$ cat config.mk
export PLATFORM = ihp-sg13g2
export DESIGN_NAME = mips_memsys
export DESIGN_NICKNAME = d
export VERILOG_FILES = /design/src/rtl/mips_memsys_pkg.sv /design/src/rtl/mips_tx_fifo.sv /design/src/rtl/mips_memsys.sv
export SDC_FILE = /design/constraint.sdc
export NUM_CORES = 2
export LEC_CHECK = 0
export ABC_AREA = 1
export BUFFER_PORTS_ARGS = -buffer_cell sg13g2_buf_4
export CELL_PAD_IN_SITES_DETAIL_PLACEMENT = 0
export CELL_PAD_IN_SITES_GLOBAL_PLACEMENT = 1
export CORE_MARGIN = 22
export CORE_UTILIZATION = 46
export DETAILED_ROUTE_END_ITERATION = 12
export PLACE_DENSITY_LB_ADDON = 0.25
export SYNTH_ARGS = -nofsm -noshare
export SYNTH_HDL_FRONTEND = slang
export SYNTH_SLANG_ARGS = --single-unit
$ cat constraint.sdc
create_clock -name clk -period 1.4 [get_ports clk]
set_clock_uncertainty 0.05 [all_clocks]
set_input_delay 0.14 -clock clk [delete_from_list [all_inputs] [get_ports clk]]
set_output_delay 0.14 -clock clk [all_outputs]
set_load 0.05 [all_outputs]
$ cat src/rtl/mips_memsys_pkg.sv
// rtl/mips_memsys_pkg.sv - MMIO map, TXSTAT layout and status packing for mips_memsys.
package mips_memsys_pkg;

    localparam logic [31:0] MMIO_BASE  = 32'hFFFF_FF00;
    localparam logic [7:0]  OFF_TXDATA = 8'h00;
    localparam logic [7:0]  OFF_TXSTAT = 8'h04;
    localparam logic [7:0]  OFF_CYCLE  = 8'h08;

    localparam int TXSTAT_EMPTY_BIT = 0;
    localparam int TXSTAT_FULL_BIT  = 1;
    localparam int TXSTAT_OVF_BIT   = 2;
    localparam int TXSTAT_CNT_LSB   = 8;
    localparam int TXSTAT_CNT_MSB   = 15;

    function automatic logic [31:0] pack_txstat(input logic [7:0] count,
                                                input logic       ovf,
                                                input logic       full,
                                                input logic       empty);
        logic [31:0] s;
        s = '0;
        s[TXSTAT_CNT_MSB:TXSTAT_CNT_LSB] = count;
        s[TXSTAT_OVF_BIT]                = ovf;
        s[TXSTAT_FULL_BIT]               = full;
        s[TXSTAT_EMPTY_BIT]              = empty;
        return s;
    endfunction

endpackage

$ cat src/rtl/mips_tx_fifo.sv
// rtl/mips_tx_fifo.sv - Circular-buffer TX FIFO, no fall-through; push while full succeeds only with a pop.
module mips_tx_fifo #(
    parameter int DEPTH = 8,
    parameter int WIDTH = 32,
    localparam int AW   = $clog2(DEPTH),
    localparam int CW   = AW + 1
) (
    input  logic             clk,
    input  logic             reset,
    input  logic             push_i,
    input  logic [WIDTH-1:0] push_data_i,
    input  logic             pop_i,
    output logic [WIDTH-1:0] head_o,
    output logic [CW-1:0]    count_o,
    output logic             full_o,
    output logic             empty_o
);

    logic [WIDTH-1:0] mem_q [DEPTH];
    logic [AW-1:0]    wr_ptr_q, wr_ptr_d;
    logic [AW-1:0]    rd_ptr_q, rd_ptr_d;
    logic [CW-1:0]    count_q, count_d;
    logic             do_push, do_pop;

    assign empty_o = (count_q == '0);
    assign full_o  = (count_q == CW'(DEPTH));
    assign count_o = count_q;
    assign head_o  = mem_q[rd_ptr_q];

    assign do_pop  = pop_i && !empty_o;
    assign do_push = push_i && (!full_o || do_pop);

    always_comb begin
        wr_ptr_d = wr_ptr_q;
        rd_ptr_d = rd_ptr_q;
        count_d  = count_q;
        if (do_push) wr_ptr_d = wr_ptr_q + AW'(1);
        if (do_pop)  rd_ptr_d = rd_ptr_q + AW'(1);
        count_d = count_q + CW'(do_push) - CW'(do_pop);
    end

    always_ff @(posedge clk) begin
        if (reset) begin
            wr_ptr_q <= '0;
            rd_ptr_q <= '0;
            count_q  <= '0;
        end else begin
            wr_ptr_q <= wr_ptr_d;
            rd_ptr_q <= rd_ptr_d;
            count_q  <= count_d;
        end
    end

    // Storage is not reset; only the pointers define validity.
    always_ff @(posedge clk) begin
        if (do_push && !reset) mem_q[wr_ptr_q] <= push_data_i;
    end

endmodule

$ cat src/rtl/mips_memsys.sv
// rtl/mips_memsys.sv - MIPS unified RAM + MMIO (TX FIFO, cycle counter); counter gated by MIPS_MEMSYS_CYCLE_CTR_EN.
module mips_memsys
    import mips_memsys_pkg::*;
#(
    parameter int RAM_WORDS  = 64,
    parameter int FIFO_DEPTH = 8
) (
    input  logic        clk,
    input  logic        reset,
    input  logic [31:0] adr,
    input  logic [31:0] writedata,
    input  logic        memwrite,
    output logic [31:0] readdata,
    output logic [31:0] tx_data,
    output logic        tx_valid,
    input  logic        tx_ready
);

    localparam int IW = $clog2(RAM_WORDS);
    localparam int CW = $clog2(FIFO_DEPTH) + 1;

    logic [31:0]   ram_q [RAM_WORDS];
    logic [IW-1:0] ram_idx;
    logic          is_mmio;
    logic [7:0]    reg_off;
    logic          wr_txdata, wr_txstat, wr_cycle;
    logic          fifo_push, fifo_pop, fifo_full, fifo_empty;
    logic [31:0]   fifo_head;
    logic [CW-1:0] fifo_count;
    logic          ovf_q, ovf_d;
    logic [31:0]   cycle_val;
    logic          unused_bits;

    assign is_mmio   = (adr[31:8] == MMIO_BASE[31:8]);
    assign reg_off   = {adr[7:2], 2'b00};
    assign ram_idx   = adr[IW+1:2];
    assign wr_txdata = memwrite && is_mmio && (reg_off == OFF_TXDATA);
    assign wr_txstat = memwrite && is_mmio && (reg_off == OFF_TXSTAT);
    assign wr_cycle  = memwrite && is_mmio && (reg_off == OFF_CYCLE);

    assign fifo_push = wr_txdata && !reset;
    assign fifo_pop  = tx_ready && !reset;

    mips_tx_fifo #(.DEPTH(FIFO_DEPTH), .WIDTH(32)) u_tx_fifo (
        .clk         (clk),
        .reset       (reset),
        .push_i      (fifo_push),
        .push_data_i (writedata),
        .pop_i       (fifo_pop),
        .head_o      (fifo_head),
        .count_o     (fifo_count),
        .full_o      (fifo_full),
        .empty_o     (fifo_empty)
    );

    assign tx_valid = !fifo_empty;
    assign tx_data  = fifo_empty ? 32'b0 : fifo_head;

    // A push into a full FIFO is only lost when no pop frees a slot that edge.
    always_comb begin
        ovf_d = ovf_q;
        if (wr_txstat)
            ovf_d = 1'b0;
        else if (fifo_push && fifo_full && !(fifo_pop && !fifo_empty))
            ovf_d = 1'b1;
    end

    always_ff @(posedge clk) begin
        if (reset) ovf_q <= 1'b0;
        else       ovf_q <= ovf_d;
    end

`ifdef MIPS_MEMSYS_CYCLE_CTR_EN
    logic [31:0] cyc_q, cyc_d;

    always_comb begin
        cyc_d = cyc_q + 32'd1;
        if (wr_cycle) cyc_d = writedata;
    end

    always_ff @(posedge clk) begin
        if (reset) cyc_q <= '0;
        else       cyc_q <= cyc_d;
    end

    assign cycle_val = cyc_q;
`else
    logic unused_cycle;
    assign unused_cycle = wr_cycle;
    assign cycle_val    = 32'b0;
`endif

    // RAM is deliberately outside reset so stores during reset still land.
    always_ff @(posedge clk) begin
        if (memwrite && !is_mmio) ram_q[ram_idx] <= writedata;
    end

    always_comb begin
        readdata = 32'b0;
        if (!is_mmio) begin
            readdata = ram_q[ram_idx];
        end else begin
            case (reg_off)
                OFF_TXSTAT: readdata = pack_txstat(8'(fifo_count), ovf_q, fifo_full, fifo_empty);
                OFF_CYCLE:  readdata = cycle_val;
                default:    readdata = 32'b0;
            endcase
        end
    end

    assign unused_bits = ^{adr[1:0], fifo_count};

endmodule

### Word-level counts from Yosys, hierarchy flattened

Memories as Yosys holds them, arrays and structs flattened. A register that Yosys moved wholly into a read port is not among the register bits.
Index checks and enable logic that the tools add are counted.

* $add $sub $neg: 4
* eq/ne operators: 3
* mux-type cells: 9
* reductions and logical operators: 20

Operators with widths (number)
* two-way mux 32 bit: 2
* == test 24 bit, second input constant: 1
* two-way mux 12 bit: 1
* logical AND 1 bit: 11
* zero test 8 bit: 1
* adder 3 x 1 -> 3 bit, second input constant: 2
* == test 6 x 1 -> 1 bit, second input constant: 1
* two-way mux 3 bit: 2
* zero test 1 bit: 5
* adder 4 x 1 -> 4 bit: 1
* == test 4 bit, second input constant: 1
* zero test 4 bit: 1
* two-way mux 1 bit: 4
* subtractor 4 x 1 -> 4 bit: 1
* OR reduction 2 bit: 1
* logical OR 1 bit: 1

* flip-flop bits (word level): 11
* RAM bits: 2304
* input port bits: 68
* memories kept: 2

Memories
* ram_q: words 64, bits a word 32, rd ports 1, clocked after Yosys merged registers in 0, write ports 1, line mips_memsys.sv:22 `logic [31:0] ram_q [RAM_WORDS];`
* u_tx_fifo.mem_q: words 8, bits a word 32, rd ports 1, clocked after Yosys merged registers in 1, write ports 1, line mips_tx_fifo.sv:19 `logic [WIDTH-1:0] mem_q [DEPTH];`

### Logic depth before layout (Yosys ltp)

* depth after elaboration: 8
* depth in mapped cells: 17

### Modules after synthesis

Synthesis repeated with hierarchy kept, for this count alone.

* cells, all modules: 15096
* area, all modules: 253326.0 sq um

By module, submodules not included
* mips_memsys: instances 1, cells each 13680, area an instance 230212.4 sq um, seq. area each 100378.1 sq um
* mips_tx_fifo: instances 1, cells each 1416, area an instance 23113.6 sq um, seq. area each 13178.0 sq um

### Worst setup path after synthesis

OpenSTA, ideal clock, no wires.

* path type: input -> output
* from: in adr[2]
* to: out readdata[11]
* arrival: 1351 ps
* data required time: 1210 ps
* setup slack: -141 ps
* stages on the path: 14
* path buffers: 5
* cell sequence: buf_8 -> inv_4 -> nand3_1 -> buf_2 -> inv_1 -> buf_4 -> buf_4 -> buf_4 -> a22oi_1 -> and2_1 -> a21oi_1 -> nor2_1 -> nor2b_1 -> nor2_1

* longest elaborated chain between the ends: 3
* elaborated cells on any way between the ends: 4

Ends and longest elaborated chain
* start, declared: line mips_memsys.sv:10 `input logic [31:0] adr,`
* parallel branches: the longest is 2 deep, another holds memory (64 x 32 bit)
* two-way mux 32 bit (*): line mips_memsys.sv:100 `if (!is_mmio) begin`
* end, declared: line mips_memsys.sv:13 `output logic [31:0] readdata,`

Mark *: on every way between the ends.

==> impl_metrics.py <==
metrics = {
    "logic_synthesis": {
        "synthMuxAreaShare_pct": 0,
        "synth_cells": 11300,
        "synth_comb_area_leader": "compound AO/OA/AOI/OAI gates",
        "yosys.cell_types.count": 35,
        "netlist_area_mm2": 0.198,
        "ys_seq_elements": 2318,
        "synth_xor_xnor_area_share_pct": 0.0366,
        "synth_compound_area_share_pct": 17.1,
        "synth_simple_gate_area_share_pct": 15.8,
        "ys_seq_area_share_pct": 57.2,
        "syn_avg_cell_area_um2": 17.5,
        "yosys_warnings": 1,
    },
    "worst_setup_path": {
        "critPathCaptureType": "register",
        "critPathMaxFanout": 2,
        "worstSetupPathType": "reg2reg",
        "cp.arrival_ps": 2310,
        "startpoint_type": "register",
        "crit_required_ps": 1690,
    },
    "final_layout": {
        "area_delta_synth_final_pct": 31.7,
        "fin_nets": 15700,
        "final_core_util_pct": 60.8,
        "fin_cells": 15700,
        "final_common_cell": "nand2_1",
        "mostFrequentLayoutCells": "2742 x nand2_1, 2318 x tiehi, 2316 x o21ai_1",
        "layout-drive-gt1-share_pct": 19.5,
    },
    "detailed_routing": {
        "first_iter_violations": 6631,
        "wl_mm": 544,
        "dr.pass1.iters": 5,
        "via_count": 94800,
        "avgRoutedWirePerCell_um": 34.6,
        "metal2_length_mm": 267,
        "drc": 0,
        "wl_metal4_mm": 29.7,
        "drtAntennaViolNets": 0,
        "top_layer_used": "Metal5",
        "metal3_length_mm": 247,
        "avgViaCountPerCell": 6.03,
    },
    "pwr": {
        "p_leak_uw": 12.6,
        "irDropWorstVdd_mv": 30.9,
        "power.density_mw_per_mm2": 695,
    },
    "hold_path": {
        "hold_path.class": "in2reg",
    },
    "clock_tree": {
        "tritoncts.num_buffers": 371,
        "clockRootBuffer": "buf_16",
        "insertion_delay_ps": 470,
        "clk_path_buf_depth": 4,
        "htreeDepth": 6,
        "clkSlewWorstSetupHoldPaths_ps": 20,
        "cts.sinks": 2318,
        "cts_tree": "done",
    },
    "sta": {
        "worst_slack_ps": -622,
        "tightest_slew_ps": 500,
        "relSlewSlack_pct": 80.0,
        "period_needed_ps": 2020,
        "hold_viol_final": 0,
        "drv_fanout": 2,
        "fmax_mhz": 494,
        "rsz0062_at_grt": "yes",
        "slew_violations": 0,
        "post-route-period-util_pct": 144,
        "setup_viol": 333,
    },
    "floorplan": {
        "core_mm2": 0.429,
        "ioPinCount": 133,
        "dieArea_mm2": 0.491,
        "taps": 0,
        "die_y_um": 701,
        "initial_utilization_pct": 46.2,
        "die_x_um": 701,
        "placementRows": 173,
    },
    "run_status": {
        "violations": "fanout limit, setup timing",
        "status": "complete, but fails checks",
    },
    "global_route": {
        "grt_overflow": 0,
        "grt_pass1_wl_mm": 768,
        "grt_pass1_vias": 93100,
        "antenna_found_initial": 11,
        "grt_max_degree": 17,
        "track_usage_pct": 13.7,
    },
    "placed_design": {
        "dp_hpwl_mm": 420,
        "post-place-ws_ps": -1070,
        "place_inst": 15100,
        "portBuffers": 130,
        "place.gp.congestion": 0.495,
    },
    "flow_run": {
        "max_cap_violations": 0,
    },
}
[kinds of logic (layout without fill, tap and decap cells)]
| kind of cell | Yosys count | count (layout) |
|---|---|---|
| xor gates and xnor gates | 5 | 5 |
| AOI/OAI and AO/OA | 3479 | 3479 |
| other | 1 | 2323 |
| and+or+nand+nor | 3996 | 3996 |
| buffers and inverters | 1508 | 3591 |
| DFF | 2318 | 2318 |
[power breakdown]
group / internal (uW) / switching (uW)
Clock: 41700 / 21400
Sequential: 99100 / 2710
Combinational: 7010 / 9740
Total: 148000 / 33800
[stage by stage]
step	TNS (ps)	hold slack (ps)	area, um2	power [uW]
finish	-44280	228	261000	182000
global route	-53300	46.8	261000	186000
CTS	-39120	41.5	258000	181000
detailed placement	-921580	228	235000	118000
global placement	-854460	224	235000	117000
floorplan	-575	206	215000	111000
[final timing paths]
| kind | depth (start not counted) | endpoint | slack, ps | start |
|---|---|---|---|---|
| max reg2reg | 25 | ram_q[33][19]$_DFFE_PP_ | -620 | ram_q[33][19]$_DFFE_PP_ |
| max | 25 | ram_q[33][19]$_DFFE_PP_ | -620 | ram_q[33][19]$_DFFE_PP_ |
| min | 4 | u_tx_fifo.mem_q[2][23]$_DFFE_PP_ | 230 | writedata[23] |
| min reg2reg | 2 | u_tx_fifo.mem_q[3][6]$_DFFE_PP_ | 240 | u_tx_fifo.mem_q[3][6]$_DFFE_PP_ |
[final cells by class]
class	count	area, um2
clock buffer	401	18200
inverter	387	2230
antenna	5	27.2
tie	2318	16800
sequential	2318	114000
multi-input combinational	7480	67100
timing repair buffer	2802	43200
fill	21500	168000
clock inverter	1	7.26
[registers in the layout, summed over array words and instances, names as in the netlist, named ones only]
signal,cells
ovf_q,1
ram_q,2048
u_tx_fifo.count_o,4
u_tx_fifo.mem_q,256
u_tx_fifo.rd_ptr_q,3
u_tx_fifo.wr_ptr_q,3
[critical path: stages (launching register included)]
cell and delay (ps):
dfrbpq_2 190, buf_1 70, buf_1 60, buf_1 70
buf_1 70, buf_1 80, buf_1 70, buf_1 70
buf_1 60, buf_1 60, buf_1 60, buf_1 60
buf_1 60, buf_1 60, buf_1 60, buf_1 60
buf_1 60, buf_1 70, buf_1 70, buf_1 80
buf_1 80, buf_1 70, buf_1 60, buf_1 70
nand2_2 60, o21ai_1 50
[what timing repair did]
action,in CTS,in global routing
hold endpoints to repair,331,0
pin swaps,307,248
setup buffers,67,89
hold buffers,37,0
endpoints found under the setup margin,315,334
resized for setup,530,343
[synthesized netlist by cell type, drive strengths merged]
cell type,number,area share (%)
nor4,27,0.15
dfrbpq,2318,57
nand3,66,0.30
nor3,26,0.13
a221oi,33,0.24
or2,1,0.0046
a21oi,468,2.6
nor2b,296,1.4
buf,1121,8.7
tiehi,1,0.0037
a22oi,661,3.6
xor2,2,0.015
o21ai,2316,11
nand2b,3,0.016
inv,387,1.1
nand4,206,1.1
a21o,1,0.0064
and3,1,0.0064
nand3b,1,0.0064
xnor2,3,0.022
nor2,374,1.6
nand2,2982,11
and2,13,0.059
[layer usage]
metal	GRT usage, %	vias to the layer above
Metal5	0	-
Metal4	0.481	71
Metal3	22.9	3281
Metal2	32.4	44900
Metal1	-	46500
No activity file was read; power rests on OpenSTA's default activity.
